--- config.mk ---
export PLATFORM = ihp-sg13g2
export DESIGN_NAME = router_input_buffer
export DESIGN_NICKNAME = d
export VERILOG_FILES = /design/src/rtl/router_input_buffer_pkg.sv /design/src/rtl/router_input_buffer_fifo.sv /design/src/rtl/router_input_buffer.sv
export SDC_FILE = /design/constraint.sdc
export NUM_CORES = 1
export LEC_CHECK = 0
export ABC_AREA = 1
export BUFFER_PORTS_ARGS = -buffer_cell sg13g2_buf_2
export CORE_MARGIN = 20
export CORE_UTILIZATION = 59
export DETAILED_ROUTE_END_ITERATION = 8
export PLACE_DENSITY = 0.9
export REMOVE_ABC_BUFFERS = 1
export SYNTH_ARGS = -nofsm -noshare
export SYNTH_HDL_FRONTEND = slang
export SYNTH_SLANG_ARGS = --single-unit
--- constraint.sdc ---
create_clock -name clk -period 1.2 [get_ports clk]
set_input_delay 0.18 -clock clk [delete_from_list [all_inputs] [get_ports clk]]
set_output_delay 0.18 -clock clk [all_outputs]
set_load 0.005 [all_outputs]
--- src/rtl/router_input_buffer_pkg.sv ---
`default_nettype none
// ============================================================================
// Module      : router_input_buffer_pkg
// Description : Shared mesh constants, packet field layout and XY route helper.
// Revision    : 1.0 - initial release
// ============================================================================
package router_input_buffer_pkg;

  localparam int PACKET_LENGTH = 16;
  localparam int MESH_SIZE     = 4;

  // Output port indices into the one-hot route vector
  localparam int LOCAL = 0;
  localparam int NORTH = 1;
  localparam int EAST  = 2;
  localparam int SOUTH = 3;
  localparam int WEST  = 4;

  // Coordinates are one bit wider than the mesh needs so out-of-mesh targets are encodable
  localparam int COORD_WIDTH = 3;
  localparam int DEST_X_LSB  = 0;
  localparam int DEST_Y_LSB  = 3;

  localparam logic [COORD_WIDTH:0] c_MESH_LIMIT = (COORD_WIDTH+1)'(MESH_SIZE);

  function automatic logic [4:0] xy_route(
    input logic [COORD_WIDTH-1:0] dest_x,
    input logic [COORD_WIDTH-1:0] dest_y,
    input logic [COORD_WIDTH-1:0] x,
    input logic [COORD_WIDTH-1:0] y
  );
    logic [4:0] w_route;
    w_route = '0;
    if (dest_x > x)      w_route[EAST]  = 1'b1;
    else if (dest_x < x) w_route[WEST]  = 1'b1;
    else if (dest_y > y) w_route[NORTH] = 1'b1;
    else if (dest_y < y) w_route[SOUTH] = 1'b1;
    else                 w_route[LOCAL] = 1'b1;
    return w_route;
  endfunction

  function automatic logic in_mesh(
    input logic [COORD_WIDTH-1:0] dest_x,
    input logic [COORD_WIDTH-1:0] dest_y
  );
    return ({1'b0, dest_x} < c_MESH_LIMIT) && ({1'b0, dest_y} < c_MESH_LIMIT);
  endfunction

endpackage
`default_nettype wire

--- src/rtl/router_input_buffer_fifo.sv ---
`default_nettype none
// ============================================================================
// Module      : sync_fifo
// Description : Single-clock FIFO with separate count; head output holds the
//               last popped word while empty.
// Revision    : 1.0 - initial release
// ============================================================================
module sync_fifo #(
  parameter int WIDTH = 8,
  parameter int DEPTH = 4
) (
  input  logic                     clk,
  input  logic                     rst,
  input  logic                     i_push,
  input  logic                     i_pop,
  input  logic [WIDTH-1:0]         i_data,
  output logic [WIDTH-1:0]         o_data,
  output logic                     o_full,
  output logic                     o_empty,
  output logic [$clog2(DEPTH):0]   o_count
);

  localparam int              c_AW   = $clog2(DEPTH);
  localparam logic [c_AW:0]   c_FULL = (c_AW+1)'(DEPTH);

  logic [WIDTH-1:0] r_mem [DEPTH];
  logic [c_AW-1:0]  r_wr_ptr;
  logic [c_AW-1:0]  r_rd_ptr;
  logic [c_AW:0]    r_count;
  logic [WIDTH-1:0] r_last;
  logic             w_push;
  logic             w_pop;

  // A full FIFO never writes, even when a pop frees a slot in the same cycle
  assign w_push = i_push && !o_full && !rst;
  assign w_pop  = i_pop && !o_empty && !rst;

  always_ff @(posedge clk) begin
    if (w_push) r_mem[r_wr_ptr] <= i_data;
  end

  always_ff @(posedge clk) begin
    if (rst) begin
      r_wr_ptr <= '0;
      r_rd_ptr <= '0;
      r_count  <= '0;
      r_last   <= '0;
    end else begin
      if (w_push) r_wr_ptr <= r_wr_ptr + 1'b1;
      if (w_pop) begin
        r_rd_ptr <= r_rd_ptr + 1'b1;
        r_last   <= r_mem[r_rd_ptr];
      end
      case ({w_push, w_pop})
        2'b10:   r_count <= r_count + 1'b1;
        2'b01:   r_count <= r_count - 1'b1;
        default: r_count <= r_count;
      endcase
    end
  end

  assign o_full  = (r_count == c_FULL);
  assign o_empty = (r_count == '0);
  assign o_count = r_count;
  assign o_data  = o_empty ? r_last : r_mem[r_rd_ptr];

endmodule
`default_nettype wire

--- src/rtl/router_input_buffer.sv ---
`default_nettype none
// ============================================================================
// Module      : router_input_buffer
// Description : Router input port stage: packet FIFO with XY route computed at
//               enqueue and out-of-mesh packet drop.
// Revision    : 1.0 - initial release
// ============================================================================
module router_input_buffer
  import router_input_buffer_pkg::*;
#(
  parameter int X_COORD = 0,
  parameter int Y_COORD = 0,
  parameter int DEPTH   = 4
) (
  input  logic                      clk,
  input  logic                      rst,
  input  logic [PACKET_LENGTH-1:0]  in_data,
  input  logic                      in_valid,
  output logic                      in_reading,
  output logic [PACKET_LENGTH-1:0]  out_data,
  output logic                      out_valid,
  output logic [4:0]                out_req,
  input  logic                      out_reading,
  output logic [$clog2(DEPTH):0]    occupancy,
  output logic                      err_drop
);

  localparam logic [COORD_WIDTH-1:0] c_X_POS = COORD_WIDTH'(X_COORD);
  localparam logic [COORD_WIDTH-1:0] c_Y_POS = COORD_WIDTH'(Y_COORD);

  logic [COORD_WIDTH-1:0]     w_dest_x;
  logic [COORD_WIDTH-1:0]     w_dest_y;
  logic [4:0]                 w_route;
  logic                       w_in_mesh;
  logic                       w_accept;
  logic                       w_push;
  logic                       w_pop;
  logic                       w_full;
  logic                       w_empty;
  logic [PACKET_LENGTH+4:0]   w_head;
  logic                       r_err_drop;

  assign w_dest_x  = in_data[DEST_X_LSB +: COORD_WIDTH];
  assign w_dest_y  = in_data[DEST_Y_LSB +: COORD_WIDTH];
  assign w_route   = xy_route(w_dest_x, w_dest_y, c_X_POS, c_Y_POS);
  assign w_in_mesh = in_mesh(w_dest_x, w_dest_y);

  assign in_reading = !rst && !w_full;
  assign out_valid  = !rst && !w_empty;

  // Out-of-mesh packets are still handshaken upstream, just never stored
  assign w_accept = in_valid && in_reading;
  assign w_push   = w_accept && w_in_mesh;
  assign w_pop    = out_valid && out_reading;

  sync_fifo #(
    .WIDTH (PACKET_LENGTH + 5),
    .DEPTH (DEPTH)
  ) u_fifo (
    .clk     (clk),
    .rst     (rst),
    .i_push  (w_push),
    .i_pop   (w_pop),
    .i_data  ({w_route, in_data}),
    .o_data  (w_head),
    .o_full  (w_full),
    .o_empty (w_empty),
    .o_count (occupancy)
  );

  always_ff @(posedge clk) begin
    if (rst) r_err_drop <= 1'b0;
    else     r_err_drop <= w_accept && !w_in_mesh;
  end

  assign out_data = w_head[PACKET_LENGTH-1:0];
  assign out_req  = out_valid ? w_head[PACKET_LENGTH +: 5] : 5'b0;
  assign err_drop = r_err_drop;

endmodule
`default_nettype wire

**After elaboration in Yosys (flattened, before gate mapping)**

Memory sizes are Yosys's and may differ from the RTL's. A register that Yosys moved wholly into a read port is not among the register bits.
Cells that the tools add are included.
Widths: inputs -> output; s select.

- Bits in registers: 29
- Memory bits (writable): 76
- Bits of input ports: 20
- Output and inout port bits: 27
- Logic and storage cells: 45
- Memories: 1

Memory list:

| memory | depth | width | rd ports | clocked after Yosys merged registers in | write ports | RTL line | source |
|---|---|---|---|---|---|---|---|
| u_fifo.r_mem | 4 | 19 | 1 | 1 | 1 | router_input_buffer_fifo.sv:26 | `logic [WIDTH-1:0] r_mem [DEPTH];` |

- $add $sub $neg: 4
- Order comparisons: 4
- Eq/ne operators: 3
- Mux-type cells: 11
- Reduce and logical (&&, ||, !) cells: 17

Operators with widths:

| kind | number |
|---|---|
| $mux 21 | 1 |
| $logic_and 1x1->1 | 11 |
| $gt 3x1->1 const B | 2 |
| $lt 3x3->1 const B | 2 |
| $mux 2 | 3 |
| $pmux 3 s2 | 1 |
| $mux 1 | 5 |
| $mux 5 | 1 |
| $add 2x1->2 const B | 2 |
| $logic_not 1->1 | 4 |
| $add 3x1->3 const B | 1 |
| $eq 3x3->1 const B | 1 |
| $logic_not 3->1 | 1 |
| $sub 3x1->3 const B | 1 |
| $eq 2x1->1 const B | 1 |
| $eq 2x2->1 const B | 1 |
| $reduce_bool 2->1 | 1 |

**Depth between registers and ports, before layout**

Gate-level depths: netlist (run 1).

- Word-level depth: 9
- Depth in mapped cells: 10
- Gate-level depth less buffers: 9

**By module**

From an unflattened synthesis (run 1), not the netlist that was laid out.

- Cells, all modules: 657
- Area, all modules: 10200.6 um^2

By module, submodules not included:

| module | times used | cells each | area an instance (um^2) | sequential area each (um^2) |
|---|---|---|---|---|
| sync_fifo | 1 | 634 | 9966.5 | 5584.7 |
| router_input_buffer | 1 | 23 | 234.1 | 49.0 |

**Worst setup path after synthesis (run 1)**

No wires, ideal clock.

- Path kind: flip-flop to flip-flop
- Start: reg u_fifo.r_count[0], in the netlist u_fifo.o_count[0]
- End: mem u_fifo.r_mem[2][17] (netlist name)
- Library setup time: 126 ps
- Data arrival time: 944 ps
- Required time: 1074 ps
- Setup slack: 129 ps
- Stages on the path, launching flop included: 11
- Buffers on the path: 2
- Period minus slack after synthesis: 1071 ps
- Cells stage by stage: dfrbpq_1 nor2_2 nand2_2 nand3_1 nor2b_2 nand2b_2 nor2_2 buf_8 buf_16 nand2_1 o21ai_1

- Longest elaborated chain between the ends: 9

RTL lines:

| element | RTL line | source |
|---|---|---|
| start: declaration | router_input_buffer_fifo.sv:29 | `logic [c_AW:0] r_count;` |
| start signal: assignment | router_input_buffer_fifo.sv:55 | `2'b10: r_count <= r_count + 1'b1;` |
| start signal: assignment | router_input_buffer_fifo.sv:56 | `2'b01: r_count <= r_count - 1'b1;` |
| start signal: assignment | router_input_buffer_fifo.sv:57 | `default: r_count <= r_count;` |
| $eq 3x3->1 (*) | router_input_buffer_fifo.sv:62 | `assign o_full = (r_count == c_FULL);` |
| $logic_not 1->1 (*) | router_input_buffer_fifo.sv:35, router_input_buffer.sv:48 |  |
| $logic_and 1x1->1 | router_input_buffer.sv:48 | `assign in_reading = !rst && !w_full;` |
| $logic_and 1x1->1 | router_input_buffer.sv:52 | `assign w_accept = in_valid && in_reading;` |
| $logic_and 1x1->1 | router_input_buffer.sv:53 | `assign w_push = w_accept && w_in_mesh;` |
| $logic_and 1x1->1 (*) (2 in series) | router_input_buffer_fifo.sv:35 | `assign w_push = i_push && !o_full && !rst;` |
| $mux 1 (*) | router_input_buffer_fifo.sv:39 | `if (w_push) r_mem[r_wr_ptr] <= i_data;` |
| $mux 1 (implied by the code) (*) | router_input_buffer_fifo.sv:39 |  |
| end: declaration | router_input_buffer_fifo.sv:26 |  |

Every way passes the cells marked *; elsewhere a longest branch is shown, timed or not.

==> flow_summary.yaml, run 1 <==
critical_path:
  crit_path_max_incr_delay_ps: 250
  crit_family: "buffers and inverters"
  worst_setup_path_end_kind: "primary output"
  crit_chain: "buf_8 > buf_16 > a21oi_2 > o21ai_1 > nand2_2 > buf_1 > a21oi_2 > buf_2"
  cpMostUsedCell: "a21oi_2"
  critical_path_class: "flop to primary output"
  slowest_stage: "dfrbpq_2"
  worst-path-buf-inv: 4
  crit_arrival_ps: 1330
  worst_setup_path_start_kind: "flop"
  cp.required_ps: 1020
  critPathMaxFanout: 6
routing:
  drc: 0
  drt_pass1_iterations: 5
  via_per_inst: 6.90
  num_vias: 5945
  wl_metal3_um: 11300
  wl_um: 30600
  drt_iter0_drc: 722
  wirelength_metal2_um: 14300
  detail-route-antenna-nets: 0
  wl_per_cell_um: 35.5
  wl_metal4_um: 4850
final_layout:
  layout.cells.non_filler: 862
  fin_area_um2: 13600
  antenna_cells: 0
  drive_gt1_share_pct: 38.4
  layout_commonest_cell: "tiehi"
  final_cell_mix: "102 x tiehi, 98 x dfrbpq_1, 73 x a21oi_2"
  nets: 874
  area_delta_synth_final_pct: 49.0
clock_network:
  numClockSinks: 102
  insertion_delay_ps: 360
  cts_root_buf: "buf_4"
  h-tree-depth: 4
  cts_buffer_depth: 2
  clk_pin_slew_ps: 40
  cts_tree: "done"
  cts_buffers: 17
power:
  total_leakage_power_nw: 264
  ir_worst_vdd_mv: 15.4
  powerDensity_nw_per_um2: 760
place:
  io_buffers: 44
  hpwl_um: 13300
  gp_congestion: 0.488
  dp.cells: 740
  placed_area_um2: 10300
  dp_slack_ps: -46.8
sta:
  worst_clock_skew_ps: 17.2
  fin_ws_ps: -314
  max_freq_mhz: 660
  fin_crit_ps: 1510
  setup_violations: 109
  rsz0062_at_grt: "true"
  fin_crit_sh_pct: 126
  relSlewSlack_pct: 86.8
  maxSlewViolCount: 0
  drv_fanout: 1
  tightest_slew_ps: 330
  hold_viol: 0
logic_synthesis:
  syn_avg_cell_area_um2: 16.2
  syn_inst: 565
  ys_warn_count: 1
  ys_types: 29
  netlist_area_um2: 9150
  yosys_most_used_dff: "dfrbpq_1"
  synth_seq_cells: 102
  yosysSeqAreaShare_pct: 54.6
die:
  start_util_pct: 60.8
  fp-row-count: 32
  core_um2: 15000
  fp.dieH_um: 165
  chipWidth_um: 165
  n_tap_cell: 0
  die_area_um2: 27100
  ios: 47
job:
  maxCapViolCount: 0
status:
  violations: "fanout limit, setup timing"
  status: "finished with violations"
global_route:
  antenna_found_initial: 0
  gr-total-overflow: 0
  grt_pass1_vias: 5055
  grtUsageTotal_pct: 11.7
  grt_first_pass_wirelength_um: 35200
  grt_max_degree: 17
min_path:
  hold_class: "primary input to flop"
-- layer usage --
metal   GRT usage (%)  part of all wire, %
Metal5              0                 0.44
Metal4           2.31                   16
Metal3           15.2                   37
Metal2           31.5                   47
-- cell usage after synthesis (2+ instances only) --
| library cell | instances | area (um2) |
|---|---|---|
| a21oi_1 | 96 | 871 |
| a21oi_2 | 10 | 145 |
| a22oi_1 | 2 | 21.7 |
| buf_1 | 18 | 131 |
| buf_16 | 4 | 181 |
| buf_2 | 5 | 45.4 |
| buf_8 | 13 | 307 |
| dfrbpq_1 | 102 | 5000 |
| inv_1 | 52 | 283 |
| nand2_1 | 80 | 581 |
| nand2_2 | 4 | 43.5 |
| nand3_1 | 18 | 163 |
| nor2_1 | 70 | 508 |
| nor2_2 | 5 | 54.4 |
| nor2b_1 | 4 | 36.3 |
| nor2b_2 | 2 | 25.4 |
| nor3_1 | 3 | 27.2 |
| o21ai_1 | 66 | 599 |
-- repair_timing --
item                                   4_1_cts  5_1_grt
setup buffers                               84       40
setup endpoints to repair                   45      123
endpoints found under the hold margin        2        3
hold buffers                                 2        3
gates resized for setup                    113      210
pin swaps                                   23       24
-- path summary, 6_finish.rpt --
kind,depth (start not counted),startpoint,end,slack [ps]
worst max-delay path,8,flop,out_data[14],-310
worst min register to register,1,u_fifo.r_mem[3][5],u_fifo.r_mem[3][5],300
worst max register to register,13,u_fifo.o_count[0],u_fifo.r_mem[1][10],-290
worst min-delay path,3,in_data[9],u_fifo.r_mem[2][9],9
-- where the power goes --
part	total (mW)	switching, mW	internal (mW)
Sequential	5.24	0.221	5.02
Clock	2.01	0.976	1.04
Combinational	3.11	1.71	1.41
-- metrics by stage --
stage	util, %	TNS, ps	power, mW	hold slack [ps]
floorplan	-	-22070	6.08	233
global placement	68.4	-127	6.87	265
detailed placement	68.4	-608	7.00	265
CTS	80.8	-6110	9.57	3.54
global route	90.6	-25790	10.7	-14.4
finish	90.6	-20290	10.4	8.88
-- worst min-delay path, cell delays in order --
cell     delay [ps]
buf_2            70
nand2_2          40
o21ai_1          40
-- area by class of cell --
cell class | instances | area (um2)
Multi-Input combinational cell | 366 | 3820
Clock inverter | 10 | 54.4
Tie cell | 104 | 755
Inverter | 54 | 323
Clock buffer | 17 | 392
Sequential cell | 102 | 5000
Fill cell | 313 | 1410
Timing Repair Buffer | 209 | 3280
-- kinds of logic (layout without fill, tap and decap cells) --
logic type	count (synthesis)	count (layout)	share of synthesized area [%]
buffers and inverters	95	290	10.7
and+or+nand+nor	190	190	16.3
AOI/OAI and AO/OA	174	174	17.9
other	2	104	0.159
xor gates and xnor gates	2	2	0.317
DFF	102	102	54.6
-- flip-flops by register name (all words and copies together), names as in the netlist, named ones only --
name / cells
u_fifo.r_last: 16
err_drop: 1
u_fifo.o_count: 3
u_fifo.r_wr_ptr: 2
u_fifo.r_mem: 76
u_fifo.r_rd_ptr: 2
Note: power is estimated with default switching activity, not from simulation.
==> run 2, diff against run 1 <==
--- a/config.mk
+++ b/config.mk
@@ -8,10 +8,11 @@
 export ABC_AREA = 1
 export BUFFER_PORTS_ARGS = -buffer_cell sg13g2_buf_2
 export CORE_MARGIN = 20
-export CORE_UTILIZATION = 59
+export CORE_UTILIZATION = 60
 export DETAILED_ROUTE_END_ITERATION = 8
 export PLACE_DENSITY = 0.9
 export REMOVE_ABC_BUFFERS = 1
 export SYNTH_ARGS = -nofsm -noshare
 export SYNTH_HDL_FRONTEND = slang
+export SYNTH_HIERARCHICAL = 1
 export SYNTH_SLANG_ARGS = --single-unit
==> flow_summary.yaml, run 2 <==
die:
  ios: 47
  start_util_pct: 62.9
  fp-row-count: 33
  chipWidth_um: 170
  fp.dieH_um: 170
global_route:
  antenna_found_initial: 0
  grt_max_degree: 17
logic_synthesis:
  synth_mux_area_share_pct: 0
  synth_comb_area_leader: "compound AO/OA/AOI/OAI gates"
  synthTopCellsByCount: "147 x o21ai_1, 117 x nand2_1, 115 x dfrbpq_1"
  ys_warn_count: 4
  ys_types: 23
  synth.most_common_cell: "o21ai_1"
  synth-xor-area-share_pct: 0.142
  netlist_area_um2: 10200
  synth_compound_area_share_pct: 20.7
  yosysSeqAreaShare_pct: 55.2
  synthTopCellsByArea: "dfrbpq_1 55%, o21ai_1 13%, nand2_1 8.3%"
  yosys_most_used_dff: "dfrbpq_1"
  synthSimpleGateAreaFrac_pct: 14.1
  synth_seq_cells: 115
  synth_largest_area_cell: "dfrbpq_1"
  syn_avg_cell_area_um2: 15.5
  syn_inst: 657
  synth_top_area_share_pct: 55.2
place:
  dp.cells: 867
  hpwl_um: 15400
  gp_congestion: 0.491
  io_buffers: 46
clock_network:
  h-tree-depth: 5
  numClockSinks: 115
  cts_root_buf: "buf_4"
  cts_buffer_depth: 3
  cts_buffers: 49
status:
  failing_step: "5_1_grt"
  error: "[ERROR DPL-0033] detailed placement checks failed during check placement."
  status: "aborted with a tool error"
sta:
  worst_path_end_type: "primary output"
  worstEndpointGrtRepair: "out_req[1]"
[run 2: cell families after synthesis]
group,Yosys count
compound gates,233
xor+xnor,1
buf+inv,120
simple gates,185
flops,115
other cells,3
[run 2: through the flow]
| stage | setup WS (ps) | instance area [um2] |
|---|---|---|
| after global placement | -90.1 | 12000 |
| after floorplan | -756 | 10500 |
| after detailed placement | -166 | 12000 |
| after CTS | -325 | 14900 |
[run 2: repair_timing]
item                                   CTS
setup endpoints to repair              126
setup buffers                           58
gates cloned                             0
gates resized for setup                199
hold buffers                             6
endpoints found under the hold margin   10
pin swaps                               41
==> run 3, diff against run 2 <==
--- a/config.mk
+++ b/config.mk
@@ -8,9 +8,9 @@
 export ABC_AREA = 1
 export BUFFER_PORTS_ARGS = -buffer_cell sg13g2_buf_2
 export CORE_MARGIN = 20
-export CORE_UTILIZATION = 60
+export CORE_UTILIZATION = 40
 export DETAILED_ROUTE_END_ITERATION = 8
-export PLACE_DENSITY = 0.9
+export PLACE_DENSITY_LB_ADDON = 0.15
 export REMOVE_ABC_BUFFERS = 1
 export SYNTH_ARGS = -nofsm -noshare
 export SYNTH_HDL_FRONTEND = slang
==> flow_summary.yaml, run 3 <==
min_path:
  whs_path_depth: 3
  hp-start: "in_data[5]"
  hold_class: "primary input to flop"
clock_network:
  cts_root_buf: "buf_8"
  insertion_delay_ps: 370
  cts_buffers: 49
  h-tree-depth: 5
  cts_tree: "done"
  cts_hold_buf: 0
  cts_buffer_depth: 3
  numClockSinks: 115
  clk_pin_slew_ps: 20
job:
  maxCapViolCount: 0
critical_path:
  worst_setup_path_start_kind: "flop"
  worst_setup_path_end_kind: "primary output"
  slowest_stage: "dfrbpq_1"
  crit_chain: "nor2_2 > buf_2 > nand2_2 > buf_8 > buf_16 > buf_2 > nor2_2 > a21oi_2 > and2_1 > buf_2"
  cp.required_ps: 1020
  crit_arrival_ps: 1280
  crit_path_start: "u_fifo/o_count[0]"
  cpMostUsedCell: "buf_2"
  cp.depth: 10
  r2r_cells: 14
  critPathMaxFanout: 8
  crit_path_max_incr_delay_ps: 180
  worst-path-buf-inv: 5
  crit_family: "buffers and inverters"
  reg2reg_from: "u_fifo/o_count[0]"
  critical_path_class: "flop to primary output"
status:
  status: "finished with violations"
  violations: "fanout limit, setup timing"
place:
  dp.cells: 873
  placed_area_um2: 12100
  hpwl_um: 15000
  io_buffers: 46
  dp_slack_ps: -125
  gp_congestion: 0.486
logic_synthesis:
  synth_comb_area_leader: "compound AO/OA/AOI/OAI gates"
  synth_compound_area_share_pct: 20.7
  ys_warn_count: 4
  synth.most_common_cell: "o21ai_1"
  synthTopCellsByArea: "dfrbpq_1 55%, o21ai_1 13%, nand2_1 8.3%"
  synth_seq_cells: 115
  synthTopCellsByCount: "147 x o21ai_1, 117 x nand2_1, 115 x dfrbpq_1"
  netlist_area_um2: 10200
  synth_mux_area_share_pct: 0
  yosysSeqAreaShare_pct: 55.2
  syn_avg_cell_area_um2: 15.5
  synth_top_area_share_pct: 55.2
  synthSimpleGateAreaFrac_pct: 14.1
  synth-xor-area-share_pct: 0.142
  yosys_most_used_dff: "dfrbpq_1"
  syn_inst: 657
  synth_largest_area_cell: "dfrbpq_1"
  ys_types: 23
die:
  n_tap_cell: 0
  start_util_pct: 41.3
  die_area_um2: 39900
  fp.dieH_um: 200
  core_um2: 24700
  fp-row-count: 41
  ios: 47
  chipWidth_um: 200
final_layout:
  antenna_cells: 0
  layout.cells.non_filler: 1004
  layout_commonest_cell: "o21ai_1"
  top_register: "u_fifo/r_mem"
  nFillCells: 1222
  largest_reg_flops: 84
  nets: 1013
  multi_input_area_um2: 3960
  fin_area_um2: 15900
  final_cell_mix: "147 x o21ai_1, 115 x tiehi, 112 x dfrbpq_1"
  regArea_um2: 5640
  area_delta_synth_final_pct: 55.6
  drive_gt1_share_pct: 30.0
  final_core_util_pct: 64.3
sta:
  maxSlewViolCount: 0
  setup_violations: 136
  worst_clock_skew_ps: 13.4
  fin_crit_sh_pct: 122
  tightest_slew_ps: 238
  rsz0062_at_grt: "true"
  fin_crit_ps: 1460
  max_freq_mhz: 686
  drv_fanout: 1
  hold_viol: 0
  relSlewSlack_pct: 90.5
  fin_ws_ps: -259
global_route:
  gr-total-overflow: 0
  grt_pass1_vias: 5335
  grt_max_degree: 17
  antenna_found_initial: 0
  grt_first_pass_wirelength_um: 34400
  grtUsageTotal_pct: 7.50
power:
  powerDensity_nw_per_um2: 736
  total_leakage_power_nw: 698
  ir_worst_vdd_mv: 25.8
  p_total_mw: 11.7
routing:
  detail-route-antenna-nets: 0
  drt_iter0_drc: 214
  drt_pass1_iterations: 4
  drc: 0
  wl_per_cell_um: 21.9
  num_vias: 5231
  wl_um: 22000
  via_per_inst: 5.21
-- run 3: cell counts after synthesis --
No cell type changed its count.
-- run 3: area by class of cell --
cell class | count | share of cell area [%]
tie | 117 | 5.35
sequential | 115 | 35.5
clock buffer | 49 | 9.48
clock inverter | 13 | 0.446
multi-input combinational | 419 | 24.9
timing repair buffer | 215 | 21.5
inverter | 76 | 2.80
-- run 3: final timing paths --
kind | to | slack (ps)
worst max-delay path | out_req[2] | -260
worst min-delay path | err_drop | 30
worst max register to register | u_fifo/r_mem[2][13] | -210
worst min register to register | u_fifo/r_mem[1][5] | 280
-- run 3: power by group --
part / internal (mW) / switching, mW / total (mW)
clock: 3.98 / 1.56 / 5.54
sequential: 5.41 / 0.0563 / 5.47
combinational: 0.297 / 0.379 / 0.676
-- run 3: per-layer routing --
layer,global-route usage [%],wire length [um],vias up
Metal5,0,0,-
Metal4,0.0449,563,0
Metal3,11.8,9140,112
Metal2,19.0,12300,2311
Metal1,-,-,2808
-- run 3: worst min-delay path: stages --
cell and delay [ps]:
buf_2 60, nor2_1 40, nor2_1 50
-- run 3: logic make-up (layout without fill, tap and decap cells) --
kind of cell / count (synthesis) / after routing
flip-flops: 115 / 115
other: 3 / 117
buffers and inverters: 120 / 353
XOR/XNOR: 1 / 1
AND/OR/NAND/NOR: 185 / 185
AO/OA/AOI/OAI: 233 / 233
-- run 3: repair_timing --
| item | CTS | global route |
|---|---|---|
| setup endpoints to repair | 127 | 137 |
| resized for setup | 168 | 54 |
| pin swaps | 39 | 28 |
| endpoints found under the hold margin | 0 | 0 |
| setup buffers | 74 | 12 |
-- run 3: metrics by stage --
stage          hold slack [ps]  TNS [ps]
2_1_floorplan              239    -56980
3_3_place_gp               277     -4460
5_1_grt                   38.3    -35220
4_1_cts                   15.9    -21330
6_report                  34.8    -20320
3_5_place_dp               280     -8270
==> run 4, diff against run 3 <==
--- a/config.mk
+++ b/config.mk
@@ -7,9 +7,10 @@
 export LEC_CHECK = 0
 export ABC_AREA = 1
 export BUFFER_PORTS_ARGS = -buffer_cell sg13g2_buf_2
-export CORE_MARGIN = 20
+export CORE_MARGIN = 17
 export CORE_UTILIZATION = 40
 export DETAILED_ROUTE_END_ITERATION = 8
+export MAX_ROUTING_LAYER = Metal4
 export PLACE_DENSITY_LB_ADDON = 0.15
 export REMOVE_ABC_BUFFERS = 1
 export SYNTH_ARGS = -nofsm -noshare
==> flow_summary.yaml, run 4 (synthesis results as in run 3) <==
final_layout:
  nFillCells: 1175
  layout.cells.non_filler: 1018
  layout_commonest_cell: "o21ai_1"
  final_cell_mix: "147 x o21ai_1, 115 x tiehi, 112 x dfrbpq_1"
  antenna_cells: 0
  largest_reg_flops: 84
  fin_area_um2: 16100
  nets: 1027
  top_register: "u_fifo/r_mem"
  area_delta_synth_final_pct: 58.2
  drive_gt1_share_pct: 30.8
global_route:
  antenna_found_initial: 0
  grtUsageTotal_pct: 11.2
  grt_first_pass_wirelength_um: 34900
  grt_max_degree: 17
  grt_pass1_vias: 5565
  gr-total-overflow: 0
sta:
  tightest_slew_ps: 197
  rsz0062_at_grt: "true"
  max_freq_mhz: 689
  hold_slack_ps: 56.5
  hold_viol: 0
  relSlewSlack_pct: 92.1
  fin_crit_sh_pct: 121
  worst_clock_skew_ps: 5.51
  maxSlewViolCount: 0
  fin_ws_ps: -251
  drv_fanout: 1
  fin_crit_ps: 1450
  setup_violations: 135
power:
  p_clk_share_pct: 47.2
  powerDensity_nw_per_um2: 725
  p_comb_share_pct: 6.0
  total_leakage_power_nw: 694
  power.share.switching_pct: 17.1
  p_int_mw: 9.70
  seq_power_share_pct: 46.7
  ir_worst_vdd_mv: 12.4
  p_sw_mw: 2.00
  p_total_mw: 11.7
routing:
  drc: 0
  detail-route-antenna-nets: 0
  drt_iter0_drc: 276
  drt_pass1_iterations: 4
  num_vias: 5350
  wl_um: 22300
  via_per_inst: 5.26
  wl_per_cell_um: 21.9
clock_network:
  cts_tree: "done"
  cts_buffer_depth: 3
  clk_pin_slew_ps: 20
  numClockSinks: 115
  cts_root_buf: "buf_8"
  cts_hold_buf: 0
  cts_buffers: 49
  insertion_delay_ps: 370
  h-tree-depth: 5
critical_path:
  crit_path_max_incr_delay_ps: 210
  cpMostUsedCell: "buf_1"
  worst_setup_path_end_kind: "flop"
  crit_chain: "buf_8 > buf_1 > buf_8 > a21oi_2 > o21ai_1 > nand2_2 > buf_1 > buf_1 > buf_1 > buf_1 > buf_1 > buf_1 > buf_1 > buf_1 > buf_1 > a21oi_1"
  critical_path_class: "flop to flop"
  cp.required_ps: 1440
  crit_arrival_ps: 1690
  slowest_stage: "dfrbpq_2"
  worst_setup_path_start_kind: "flop"
  critPathMaxFanout: 7
die:
  core_um2: 24700
  chipWidth_um: 194
  ios: 47
  die_area_um2: 37500
  fp-row-count: 41
  fp.dieH_um: 194
  start_util_pct: 41.3
  n_tap_cell: 0
status:
  violations: "fanout limit, setup timing"
  status: "finished with violations"
place:
  hpwl_um: 15000
  placed_area_um2: 12200
  io_buffers: 46
  dp.cells: 886
  gp_congestion: 0.579
min_path:
  hold_class: "primary input to flop"
job:
  maxCapViolCount: 0
-- run 4: timing repair --
| item | 4_1_cts | 5_1_grt |
|---|---|---|
| endpoints found under the setup margin | 123 | 137 |
| pin swaps | 46 | 49 |
| resized for setup | 178 | 67 |
| setup buffers | 75 | 23 |
-- run 4: critical path: cells and delay by family (launching register included) --
kind | cells | cell delay [ps]
buffers and inverters | 12 | 870
AOI/OAI and AO/OA | 3 | 180
DFF | 1 | 210
and+or+nand+nor | 1 | 80
-- run 4: cell type report --
type                       instances  area (um2)  share of cell area [%]
sequential                       115        5640                    34.9
multi-input combinational        419        4000                    24.8
timing repair buffer             229        3630                    22.5
clock buffer                      49        1500                    9.32
tie                              117         849                    5.26
inverter                          76         448                    2.78
clock inverter                    13        70.8                   0.438
-- run 4: layer usage --
| layer | routed length [um] | GRT usage (%) | share of wire [%] | up-vias |
|---|---|---|---|---|
| Metal1 | - | - | - | 2835 |
| Metal2 | 12000 | 20.0 | 54 | 2410 |
| Metal3 | 9610 | 12.8 | 43 | 105 |
| Metal4 | 611 | 0.249 | 2.7 | 0 |
| Metal5 | 0 | - | 0 | - |
-- run 4: worst paths after layout --
check / from / endpoint / slack (ps) / depth (start not counted)
max: flop / u_fifo/r_last[15] / -250 / 16
min: in_data[11] / u_fifo/r_mem[2][11] / 60 / 3
max reg2reg: flop / u_fifo/r_last[15] / -250 / 16
min reg2reg: u_fifo/r_mem[0][14] / u_fifo/r_mem[0][14] / 280 / 2
-- run 4: stage by stage --
step / setup slack [ps] / utilization, % / setup TNS, ps
after floorplan: -756 / - / -56980
after global placement: -122 / 49.4 / -6350
after detailed placement: -200 / 49.4 / -12660
after CTS: -297 / 63.3 / -20420
after global routing: -355 / 65.4 / -33450
final: -251 / 65.4 / -18950
-- run 4: power by group through the flow --
stage	combinational, mW	clock (mW)	sequential (mW)
global placement	0.467	0	5.50
CTS	0.648	5.57	5.47
global route	0.795	5.79	5.48
detailed placement	0.474	0	5.50
floorplan	0.289	0	5.49
finish	0.706	5.53	5.47
